### src/rtl/csa_pkg.sv
// csa_pkg: shared types and sizing helpers for the carry-save accumulator.
//   state_t  : controller states (ACC fold operands, RES resolve, OUT present)
//   nchunk() : number of carry-propagate chunks needed to cover acc_w bits
//   idx_w()  : width of a chunk index, never less than 1
package csa_pkg;

  typedef enum logic [1:0] {
    ACC = 2'd0,
    RES = 2'd1,
    OUT = 2'd2
  } state_t;

  function automatic int unsigned nchunk(input int unsigned acc_w,
                                         input int unsigned cpa_w);
    return (acc_w + cpa_w - 1) / cpa_w;
  endfunction

  function automatic int unsigned idx_w(input int unsigned n);
    return (n > 1) ? $clog2(n) : 1;
  endfunction

  // Sizing at the default ACC_W=32, CPA_W=8 configuration.
  localparam int unsigned NCHUNK_DEF = nchunk(32, 8);
  localparam int unsigned KW_DEF     = idx_w(NCHUNK_DEF);

endpackage

### src/rtl/csa_accum_pipe_row.sv
// csa_3to2_row: W-bit 3:2 carry-save compressor, purely combinational.
//   a, b, c : addend rows
//   s       : bitwise sum row (a ^ b ^ c)
//   cout    : majority carry row shifted left by one, LSB = 0, MSB carry dropped
module csa_3to2_row #(
  parameter int unsigned W = 32
) (
  input  logic [W-1:0] a,
  input  logic [W-1:0] b,
  input  logic [W-1:0] c,
  output logic [W-1:0] s,
  output logic [W-1:0] cout
);

  assign s    = a ^ b ^ c;
  assign cout = ((a & b) | (a & c) | (b & c)) << 1;

endmodule

### src/rtl/csa_accum_pipe.sv
// csa_accum_pipe: streaming multi-operand accumulator with carry-save running
// total and a chunked multi-cycle carry-propagate resolve.
//   clk, rst            : clock (rising edge), asynchronous active-high reset
//   in_valid/in_ready   : operand handshake; in_data operand, in_last ends group
//   out_valid/out_ready : result handshake
//   out_data            : resolved group sum modulo 2^ACC_W
//   out_count           : operands in the group, saturating at 2^CNT_W-1
//   out_sat             : operand counter saturated during the group
module csa_accum_pipe
  import csa_pkg::*;
#(
  parameter int unsigned IN_W   = 16,
  parameter int unsigned ACC_W  = 32,
  parameter int unsigned CPA_W  = 8,
  parameter int unsigned CNT_W  = 8,
  parameter bit          SIGNED = 1'b0
) (
  input  logic             clk,
  input  logic             rst,
  input  logic             in_valid,
  output logic             in_ready,
  input  logic [IN_W-1:0]  in_data,
  input  logic             in_last,
  output logic             out_valid,
  input  logic             out_ready,
  output logic [ACC_W-1:0] out_data,
  output logic [CNT_W-1:0] out_count,
  output logic             out_sat
);

  localparam int unsigned NCHUNK = nchunk(ACC_W, CPA_W);
  localparam int unsigned KW     = idx_w(NCHUNK);
  // Rows are padded to whole chunks so the last, possibly narrower, chunk can
  // use the same fixed-width adder; the padding bits are zero.
  localparam int unsigned PW     = NCHUNK * CPA_W;
  localparam logic [KW-1:0] KLAST = KW'(NCHUNK - 1);

  state_t           state;
  logic [ACC_W-1:0] s_q, c_q, x, s_nx, c_nx;
  logic [CNT_W-1:0] count;
  logic             sat;
  logic [KW-1:0]    k;
  logic             carry;
  logic [PW-1:0]    sp, cp, res, res_nx;
  logic [CPA_W-1:0] ca, cb;
  logic [CPA_W:0]   csum;
  logic             accept;

  assign accept = in_valid & in_ready;

  always_comb begin
    x = (SIGNED && in_data[IN_W-1]) ? '1 : '0;
    x[IN_W-1:0] = in_data;
  end

  csa_3to2_row #(.W(ACC_W)) u_row (
    .a    (s_q),
    .b    (c_q),
    .c    (x),
    .s    (s_nx),
    .cout (c_nx)
  );

  always_comb begin
    int unsigned base;
    base = 32'(k) * CPA_W;
    sp = '0;
    cp = '0;
    sp[ACC_W-1:0] = s_q;
    cp[ACC_W-1:0] = c_q;
    ca = sp[base +: CPA_W];
    cb = cp[base +: CPA_W];
    csum = {1'b0, ca} + {1'b0, cb} + (CPA_W + 1)'(carry);
    res_nx = res;
    res_nx[base +: CPA_W] = csum[CPA_W-1:0];
  end

  always_ff @(posedge clk or posedge rst) begin
    if (rst) begin
      state     <= ACC;
      s_q       <= '0;
      c_q       <= '0;
      count     <= '0;
      sat       <= 1'b0;
      k         <= '0;
      carry     <= 1'b0;
      res       <= '0;
      in_ready  <= 1'b1;
      out_valid <= 1'b0;
      out_data  <= '0;
      out_count <= '0;
      out_sat   <= 1'b0;
    end else begin
      case (state)
        ACC: begin
          if (accept) begin
            s_q <= s_nx;
            c_q <= c_nx;
            if (count == '1) sat <= 1'b1;
            else             count <= count + CNT_W'(1);
            if (in_last) begin
              state    <= RES;
              k        <= '0;
              carry    <= 1'b0;
              in_ready <= 1'b0;
            end
          end
        end
        RES: begin
          res   <= res_nx;
          carry <= csum[CPA_W];
          k     <= k + KW'(1);
          if (k == KLAST) begin
            state     <= OUT;
            out_data  <= res_nx[ACC_W-1:0];
            out_count <= count;
            out_sat   <= sat;
            out_valid <= 1'b1;
          end
        end
        OUT: begin
          if (out_ready) begin
            state     <= ACC;
            out_valid <= 1'b0;
            in_ready  <= 1'b1;
            s_q       <= '0;
            c_q       <= '0;
            count     <= '0;
            sat       <= 1'b0;
          end
        end
        default: begin
          state     <= ACC;
          in_ready  <= 1'b1;
          out_valid <= 1'b0;
        end
      endcase
    end
  end

endmodule

### config.mk
export PLATFORM = asap7
export DESIGN_NAME = csa_accum_pipe
export DESIGN_NICKNAME = d
export VERILOG_FILES = /design/src/rtl/csa_pkg.sv /design/src/rtl/csa_accum_pipe_row.sv /design/src/rtl/csa_accum_pipe.sv
export SDC_FILE = /design/constraint.sdc
export NUM_CORES = 1
export LEC_CHECK = 0
export ABC_AREA = 0
export BUFFER_PORTS_ARGS = -buffer_cell BUFx2_ASAP7_75t_R
export CAP_MARGIN = 15
export CORE_AREA = 2 2 16.2 16.4
export CORNER = WC
export DETAILED_ROUTE_END_ITERATION = 6
export DIE_AREA = 0 0 18.2 18.4
export PLACE_DENSITY = 0.81
export SYNTH_ARGS = -nofsm -noshare
export SYNTH_HDL_FRONTEND = slang
export SYNTH_SLANG_ARGS = --single-unit
### constraint.sdc
# times in ps, capacitances in fF
create_clock -name clk -period 1390 [get_ports clk]
set_clock_uncertainty 15 [all_clocks]
set_input_delay 208.5 -clock clk [delete_from_list [all_inputs] [get_ports clk]]
set_output_delay 208.5 -clock clk [all_outputs]
set_load 1 [all_outputs]
==> results of run 1 <==
## synth_stat cells, types with 2 or more instances
cell type    number
BUFx12f           2
NOR2x1            6
OAI21x1          68
BUFx6f            2
AND4x1            4
AO31x2            2
NAND2x1          85
OA22x2            2
DFFASRHQNx1     144
XNOR2x2           9
BUFx2            46
AND3x1           42
BUFx3             5
OR4x1            22
OA211x2          23
FAx1              2
NOR3x1            4
OA21x2           58
AOI211x1          7
INVx1            96
AO21x1           28
MAJx2            20
AO221x1           2
AOI21x1           8
AO32x1            3
AND2x2           24
AO211x2           8
XOR2x2           20
OR3x1            58
AOI22x1           3
OR2x2            16
## power by group
part           switching [mW]  total (mW)  internal [mW]
logic                   0.154       0.303          0.148
registers              0.0484       0.212          0.163
clock network          0.0434      0.0909         0.0474
total                   0.246       0.606          0.359
## final cells by class
class / instances / area (µm²)
fill: 1050 / 62.0
tap: 104 / 3.03
tie: 144 / 6.30
clock buffer: 18 / 3.57
sequential: 144 / 54.6
multi-input combinational: 530 / 56.9
inverter: 97 / 4.32
timing repair buffer: 72 / 5.38
clock inverter: 14 / 2.54
## per-stage QoR
step	total power, mW	worst slack (ps)
floorplan	0.474	291
global placement	0.511	657
detailed placement	0.516	650
CTS	0.607	640
global route	0.629	607
finish	0.606	633
## final timing paths
| path | slack, ps | end | depth (start not counted) | start |
|---|---|---|---|---|
| max | 633 | out_data[28]$_DFFE_PP0P_ | 12 | k[0]$_DFFE_PP0P_ |
| min in group asynchronous | 119 | out_data[11]$_DFFE_PP0P_ | 2 | rst |
| max reg2reg | 633 | out_data[28]$_DFFE_PP0P_ | 12 | k[0]$_DFFE_PP0P_ |
| max in group asynchronous | 993 | in_ready$_DFFE_PP1P_ | 3 | rst |
| min | 67 | c_q[31]$_DFFE_PP0P_ | 1 | c_q[31]$_DFFE_PP0P_ |
| min reg2reg | 67 | c_q[31]$_DFFE_PP0P_ | 1 | c_q[31]$_DFFE_PP0P_ |
## worst max-delay path, delay by kind of cell (launching register included)
kind | cells | cell delay [ps]
adders and majority gates | 3 | 116
AOI/OAI and AO/OA | 4 | 190
and+or+nand+nor | 1 | 53
xor gates and xnor gates | 1 | 84
DFF | 1 | 99
buffers and inverters | 3 | 173
## logic make-up (layout without fill, tap and decap cells)
group	count (synthesis)	count (layout)	synth area share, %
AND/OR/NAND/NOR	263	263	19.7
AO/OA/AOI/OAI	216	216	21.1
buffers and inverters	153	201	7.47
flip-flops	144	144	45.3
XOR/XNOR	29	29	3.86
adder cells (fa/ha/maj)	22	22	2.52
other	1	144	0.0363
## state kept, by name (all words and copies together) (netlist names)
name / cells
c_q: 31
carry: 1
count: 8
in_ready: 1
k: 2
out_count: 8
out_data: 32
out_sat: 1
out_valid: 1
res: 24
s_q: 32
sat: 1
state: 2
## per-layer routing
layer  global-route usage (%)  wire, µm  vias to the layer above
M1                          -         -                     3006
M2                       19.0       812                     4506
M3                       16.7      1150                      497
M4                       2.30       205                       56
M5                       1.59        43                        0
M6                          0         0                        0
M7                          0         0                        -
==> impl_metrics.csv, run 1 <==
group,metric,value,unit
timing,hold_violations,0,
worst_setup_path,worstSetupPathType,"register to register",
layout,fin_area,137,µm²
cts,cts-hold-fix-buffers,0,
placement,place_congestion,0.564,
synthesis,synth_seq_cells,144,
route,wl,2210,µm
timing,slew_viol_final,0,
synthesis,syn_avg_cell_area,0.146,µm²
cts,cts_setup_buffers,0,
cts,cts_resized,0,
layout,finalNonFillerCells,1123,
cts,h-tree-depth,4,
layout,nets,1029,
synthesis,synth_top_area_share,45.3,%
floorplan,initial_core_util,60.7,%
timing,whs,66.5,ps
cts,cts_buffers,17,
worst_setup_path,cp_data_arrival_time,856,ps
route,drtIter0Drc,246,
cts,clkTransAtPathRegs,26,ps
synthesis,synth_ff_type,"DFFASRHQNx1",
worst_setup_path,crit_slowest_cell,"BUFx3",
layout,layout-drive-gt1-share,28.6,%
flow_run,drv_cap,0,
route,first_pass_iters,5,
timing,fmax,1320,MHz
layout,num_antenna_cells,0,
synthesis,seq_area_frac_synth,45.3,%
floorplan,core_area,199,µm²
timing,setup_viol,0,
floorplan,fp.dieH,18.4,µm
timing,finalCritPeriodShare,54.4,%
synthesis,syn_inst,828,
synthesis,synthTopCellsByArea,"DFFASRHQNx1, OAI21x1, NAND2x1",
grt,grt_pass1_wl,3580,µm
synthesis,synthArstFlopShare,100,%
route,vias,8065,
worst_setup_path,cp-end-kind,"register",
placement,hpwl,1550,µm
grt,grt_max_degree,90,
worst_setup_path,cpPeakStageDelay,116,ps
layout,post-route-util,68.8,%
route,avgRoutedWirePerCell,1.97,µm
route,antenna_left,0,
grt,grt_pass1_vias,7144,
worst_setup_path,worstPathCellList,"BUFx3 -> NOR2x1 -> AO21x1 -> AO21x1 -> FAx1 -> INVx1 -> FAx1 -> INVx1 -> MAJx2 -> OAI21x1 -> XNOR2x2 -> AO21x2",
placement,portBuffers,63,
synthesis,yosys.area.top_type,"DFFASRHQNx1",
power,p_leak,1230,nW
timing,rsz0062_at_grt,"no",
status,outcome,"complete, no violations",
timing,slew_headroom,11.8,%
cts,cts_tree,"done",
floorplan,fp.dieW,18.2,µm
layout,area_growth,13.4,%
placement,placed_area,130,µm²
route,drt_drc_violations_left,0,
cts,clk_latency,128,ps
timing,timing.final.crit_period,757,ps
floorplan,die-area,335,µm²
grt,grt_usage,8.12,%
power,peakVddDrop,1930,µV
worst_setup_path,worst_setup_path_start_kind,"register",
synthesis,synth.distinct_cells,40,
route,viasPerCell,7.18,
floorplan,top_level_ports,64,
layout,mostFrequentLayoutCells,"DFFASRHQNx1, TIEHIx1, INVx1",
worst_setup_path,cp_max_fo,55,
cts,clock_sinks,144,
floorplan,placementRows,52,
min_path,hp-class,"register to register",
synthesis,synth_area,121,µm²
grt,overflow,0,
worst_setup_path,crit_required,1489,ps
timing,tns,0,ps
synthesis,ys.warnings.count,1,
power,power.density,4440,mW/mm²
timing,worst_pin_slew,282,ps
cts,clk_path_buf_depth,2,
cts,root_buffer,"BUFx4",
placement,dp_cells,1091,
Power figures use the tool's default switching activity.
==> inputs of run 2 (changes only) <==
clock period = 730 ps   (was 1390 ps; I/O delays follow)
==> run 2 against run 1 <==
  * The flow now finishes with violations (hold timing)
  * Sequential share of layout area rose by 0.090 points
  * Hold slack got worse by 67 ps
  * Largest power group unchanged
  * Wire length fell by 0.45%
  * Largest cell class unchanged
  * Global-route usage fell by 0.12 points
  * Clock-buffer cell count rose by 1
  * Flip-flop and latch count did not move
  * Total power rose by 90%
  * Clock power rose by 89%
  * Critical endpoint is now res[4]$_DFFE_PP0P_
==> impl_metrics.csv, run 2 (synthesized netlist as in run 1, its figures left out) <==
group,metric,value,unit
worst_setup_path,cp-end-kind,"register",
cts,cts_buffers,17,
timing,finalCritPeriodShare,96.6,%
cts,clk_path_buf_depth,2,
layout,fillers,1083,
grt,grt_pass1_wl,3540,µm
power,netSwitchingPower,0.463,mW
floorplan,top_level_ports,64,
worst_setup_path,worst-path-buf-inv,2,
timing,hold_violations,1,
cts,cts_tree,"done",
power,pwr-share-comb,50.0,%
power,p_seq_share,35.1,%
worst_setup_path,cp_data_arrival_time,802,ps
worst_setup_path,cp_max_fo,40,
layout,fin_area,136,µm²
worst_setup_path,reg2reg_depth,10,
route,wl,2200,µm
grt,use_m3,15.9,%
floorplan,initial_core_util,60.7,%
worst_setup_path,crit_required,827,ps
route,drtIter0Drc,196,
grt,grt_pass1_vias,7084,
grt,top_usage_layer,"M2",
timing,setup_viol,0,
worst_setup_path,worst_setup_path_start_kind,"register",
placement,placed_area,131,µm²
route,first_pass_iters,4,
flow_run,drv_cap,0,
timing,whs,-0.834,ps
grt,grt_usage,7.99,%
power,internal-power,0.686,mW
power,clkPwrFrac,14.9,%
power,p_leak,1240,nW
status,outcome,"complete, but fails checks",
min_path,hp-class,"primary input to asynchronous set/reset pin",
cts,clk_latency,127,ps
power,peakVddDrop,3070,µV
placement,hpwl,1540,µm
floorplan,core_area,199,µm²
cts,cts_setup_buffers,0,
timing,rsz0062_at_grt,"no",
power,p_total,1.15,mW
worst_setup_path,cp.depth,10,
cts,root_buffer,"BUFx4",
route,vias,8015,
placement,portBuffers,63,
layout,area_growth,13.1,%
grt,overflow,0,
layout,post-route-util,68.6,%
timing,slew_headroom,12.2,%
worst_setup_path,cpPeakStageDelay,132,ps
timing,timing.final.crit_period,705,ps
layout,num_antenna_cells,0,
layout,nets,1035,
floorplan,fp.dieW,18.2,µm
floorplan,die-area,335,µm²
route,drt_drc_violations_left,0,
power,power.density,8440,mW/mm²
cts,clkTransAtPathRegs,25,ps
timing,worst_pin_slew,281,ps
route,viasPerCell,7.10,
grt,m4_usage,2.08,%
timing,tns,0,ps
cts,clock_sinks,144,
worst_setup_path,critical-path-top-delay-family,"compound AO/OA/AOI/OAI gates",
timing,fmax,1420,MHz
layout,layout-drive-gt1-share,29.0,%
worst_setup_path,worstSetupPathType,"register to register",
layout,reg_top3,"out_data: 32 flops, s_q: 32 flops, c_q: 31 flops",
status,violations,"hold timing",
timing,slew_viol_final,0,
route,avgRoutedWirePerCell,1.95,µm
cts,h-tree-depth,4,
layout,mostFrequentLayoutCells,"DFFASRHQNx1, TIEHIx1, INVx1",
grt,grt_max_degree,89,
worst_setup_path,crit_slowest_cell,"DFFASRHQNx1",
floorplan,fp.dieH,18.4,µm
worst_setup_path,worstPathCellList,"BUFx4 -> NAND2x1 -> OA211x2 -> OR2x2 -> FAx1 -> INVx1 -> MAJx2 -> OAI21x1 -> XNOR2x2 -> OA21x2",
grt,grt_util_m2,19.2,%
route,antenna_left,0,
floorplan,placementRows,52,
power,p_sw_share,40.3,%
placement,place_congestion,0.564,
run 2: changes by cell type in the layout (fill, tap and decap cells not counted), sizes merged:
| cell | change |
|---|---|
| CKINVDC | -4 |
| BUF | +7 |
| INV | +3 |
run 2: routing by layer:
layer | wire [µm] | vias to the layer above
M6 | 0 | 0
M1 | - | 3018
M7 | 0 | -
M2 | 830 | 4523
M5 | 58 | 0
M4 | 188 | 59
M3 | 1130 | 415
run 2: stage by stage:
step           hold WS [ps]  setup WS [ps]  instances
2_1_floorplan          64.1           23.3        971
3_5_place_dp           67.7           38.2       1095
5_1_grt                2.57           2.53       1129
4_1_cts                1.21           28.2       1128
6_report             -0.834           24.5       1129
3_3_place_gp           67.7           49.8       1095
run 2: power groups by stage:
stage	Sequential, mW	Clock (mW)	Combinational [mW]
after global placement	0.406	0	0.568
final	0.404	0.172	0.575
after CTS	0.404	0.173	0.575
after global routing	0.410	0.179	0.605
after detailed placement	0.407	0	0.573
after floorplan	0.390	0	0.510
run 2: worst reg2reg max path: stages (launching register included):
cell and delay [ps]:
DFFASRHQNx1 132, BUFx4 111, NAND2x1 28, OA211x2 61, OR2x2 44, FAx1 35
INVx1 28, MAJx2 44, OAI21x1 70, XNOR2x2 86, OA21x2 39
run 2: final cells by class:
| cell class | instances | area, µm² | share of cell area (%) |
|---|---|---|---|
| Clock inverter | 13 | 1.46 | 1.07 |
| Tap cell | 104 | 3.03 | 2.23 |
| Multi-Input combinational cell | 530 | 56.9 | 41.7 |
| Inverter | 97 | 4.34 | 3.19 |
| Timing Repair Buffer | 78 | 5.92 | 4.34 |
| Tie cell | 144 | 6.30 | 4.62 |
| Sequential cell | 144 | 54.6 | 40.1 |
| Clock buffer | 19 | 3.78 | 2.77 |
run 2: worst paths after layout:
check | from | slack (ps) | endpoint
max | k[0]$_DFFE_PP0P_ | 25 | res[4]$_DFFE_PP0P_
min reg2reg | c_q[31]$_DFFE_PP0P_ | 67 | c_q[31]$_DFFE_PP0P_
max reg2reg | k[0]$_DFFE_PP0P_ | 25 | res[4]$_DFFE_PP0P_
min in group clk | in_data[0] | 10 | c_q[1]$_DFFE_PP0P_
max in group asynchronous | rst | 522 | out_count[3]$_DFFE_PP0P_
min | rst | -0.8 | c_q[30]$_DFFE_PP0P_
run 2: repair_timing:
| action | 4_1_cts | 5_1_grt |
|---|---|---|
| hold buffers | 1 | 1 |
| endpoints found under the hold margin | 1 | 1 |
| setup endpoints to repair | 0 | 2 |
| resized for setup | 0 | 1 |
==> inputs of run 3 (changes only) <==
PLACE_DENSITY = 0.89   (was 0.81)
==> run 3 against run 2 <==
  * The flow still finishes with violations (hold timing)
  * Clock-buffer cell count shrank 1
  * Cell count is essentially flat
  * First-iteration DRC count grew 45%
  * Fmax grew 2.1%
  * Hold slack lost 1.7 ps
  * Non-clock buffer count grew 1
  * Via count grew 3.0%
  * Utilization grew 0.42 points
  * Largest cell class unchanged
  * Wire length grew 4.7%
==> impl_metrics.csv, run 3 (synthesized netlist as in run 1, its figures left out) <==
group,metric,value,unit
layout,fillers,941,
grt,overflow,0,
worst_setup_path,cpPeakStageDelay,140,ps
layout,post-route-util,69.0,%
cts,cts-hold-fix-buffers,1,
route,first_pass_iters,4,
power,peakVddDrop,3550,µV
cts,cts_buffers,17,
cts,cts_resized,0,
worst_setup_path,reg2reg_depth,10,
cts,root_buffer,"BUFx4",
worst_setup_path,worst_setup_path_start_kind,"register",
route,viasPerCell,7.30,
grt,grt_pass1_vias,7552,
worst_setup_path,worstSetupPathType,"register to register",
route,drtIter0Drc,285,
flow_run,drv_cap,0,
layout,reg_top3,"out_data: 32 flops, s_q: 32 flops, c_q: 31 flops",
power,power.density,8450,mW/mm²
timing,slew_headroom,19.0,%
route,avgRoutedWirePerCell,2.04,µm
placement,hpwl,1630,µm
power,p_leak,1240,nW
power,clkPwrFrac,15.1,%
power,netSwitchingPower,0.473,mW
cts,clkTransAtPathRegs,24,ps
placement,portBuffers,63,
grt,grt_usage,8.36,%
power,p_total,1.16,mW
cts,cts_tree,"done",
power,p_seq_share,35.1,%
cts,cts_setup_buffers,0,
layout,num_antenna_cells,0,
power,internal-power,0.685,mW
layout,layout-drive-gt1-share,29.0,%
worst_setup_path,cp_data_arrival_time,790,ps
grt,grt_pass1_wl,3700,µm
worst_setup_path,worstPathCellList,"BUFx3 -> NAND2x1 -> OA211x2 -> OR2x2 -> FAx1 -> INVx1 -> MAJx2 -> OAI21x1 -> XNOR2x2 -> OA21x2",
worst_setup_path,crit_required,829,ps
floorplan,core_area,199,µm²
route,vias,8253,
worst_setup_path,cp_max_fo,27,
cts,clk_path_buf_depth,2,
route,drt_drc_violations_left,0,
worst_setup_path,worst-path-buf-inv,2,
min_path,hp-class,"primary input to asynchronous set/reset pin",
power,p_sw_share,40.8,%
floorplan,die-area,335,µm²
worst_setup_path,critical-path-top-delay-family,"compound AO/OA/AOI/OAI gates",
floorplan,fp.dieW,18.2,µm
timing,slew_viol_final,0,
cts,h-tree-depth,4,
floorplan,placementRows,52,
timing,rsz0062_at_grt,"no",
floorplan,top_level_ports,64,
timing,timing.final.crit_period,691,ps
route,wl,2310,µm
timing,hold_violations,5,
layout,nets,1036,
layout,area_growth,13.8,%
layout,mostFrequentLayoutCells,"DFFASRHQNx1, TIEHIx1, INVx1",
timing,tns,0,ps
grt,grt_max_degree,89,
cts,clk_latency,131,ps
floorplan,fp.dieH,18.4,µm
route,antenna_left,0,
placement,place_congestion,0.567,
timing,whs,-2.50,ps
worst_setup_path,crit_slowest_cell,"DFFASRHQNx1",
status,violations,"hold timing",
cts,clock_sinks,144,
worst_setup_path,cp.depth,10,
power,pwr-share-comb,49.8,%
timing,worst_pin_slew,259,ps
floorplan,initial_core_util,60.7,%
status,outcome,"complete, but fails checks",
timing,finalCritPeriodShare,94.6,%
timing,setup_viol,0,
worst_setup_path,cp-end-kind,"register",
timing,fmax,1450,MHz
[run 3: changes by cell type in the layout (fill, tap and decap cells not counted)]
cell          before  now
BUFx10            18   17
BUFx2             73   72
BUFx3              1    3
BUFx4              2    1
BUFx6f             2    3
CKINVDCx5p33       1    2
CKINVDCx6p67       0    2
INVx3              5    3
INVx5              4    3
INVx6              4    5
[run 3: final timing paths]
kind / start / slack [ps] / endpoint
setup / recovery: k[0]$_DFFE_PP0P_ / 39 / res[12]$_DFFE_PP0P_
hold / removal: rst / -3 / out_data[11]$_DFFE_PP0P_
setup reg to reg: k[0]$_DFFE_PP0P_ / 39 / res[12]$_DFFE_PP0P_
hold reg to reg: out_data[26]$_DFFE_PP0P_ / 68 / out_data[26]$_DFFE_PP0P_
max in group asynchronous: rst / 523 / s_q[7]$_DFFE_PP0P_
min in group clk: in_data[0] / 10 / c_q[1]$_DFFE_PP0P_
[run 3: through the flow]
stage                     setup slack [ps]  cell area, µm²  instances  hold WS (ps)
after floorplan                       23.3             127        971          64.1
after detailed placement              54.0             131       1096          68.9
final                                 39.1             137       1130         -2.50
after global placement                64.4             131       1096          68.0
after CTS                             46.2             137       1129          3.17
after global routing                  20.2             137       1130         0.726
[run 3: layout make-up]
cell class / count / area (µm²) / area share, %
Clock buffer: 18 / 3.57 / 2.60
Clock inverter: 14 / 2.35 / 1.71
Inverter: 97 / 4.34 / 3.17
Multi-Input combinational cell: 530 / 56.9 / 41.5
Sequential cell: 144 / 54.6 / 39.8
Tap cell: 104 / 3.03 / 2.21
Tie cell: 144 / 6.30 / 4.59
Timing Repair Buffer: 79 / 6.07 / 4.42
[run 3: metal layers]
metal | up-vias | GRT usage [%] | wire length, µm
M5 | 0 | 2.29 | 66
M4 | 70 | 2.10 | 237
M2 | 4584 | 19.1 | 797
M6 | 0 | 0 | 0
M3 | 579 | 17.3 | 1210
M7 | - | 0 | 0
M1 | 3020 | - | -
[run 3: power groups by stage]
stage	Combinational [mW]	Clock [mW]	Sequential, mW
after detailed placement	0.574	0	0.409
after floorplan	0.510	0	0.390
after global routing	0.605	0.182	0.412
after CTS	0.577	0.175	0.405
after global placement	0.563	0	0.407
final	0.577	0.174	0.407
[run 3: worst register-to-register path, stage delays in order, from the launching register on]
cell         delay, ps
DFFASRHQNx1        140
BUFx3               92
NAND2x1             30
OA211x2             58
OR2x2               43
FAx1                33
INVx1               28
MAJx2               45
OAI21x1             69
XNOR2x2             87
OA21x2              41
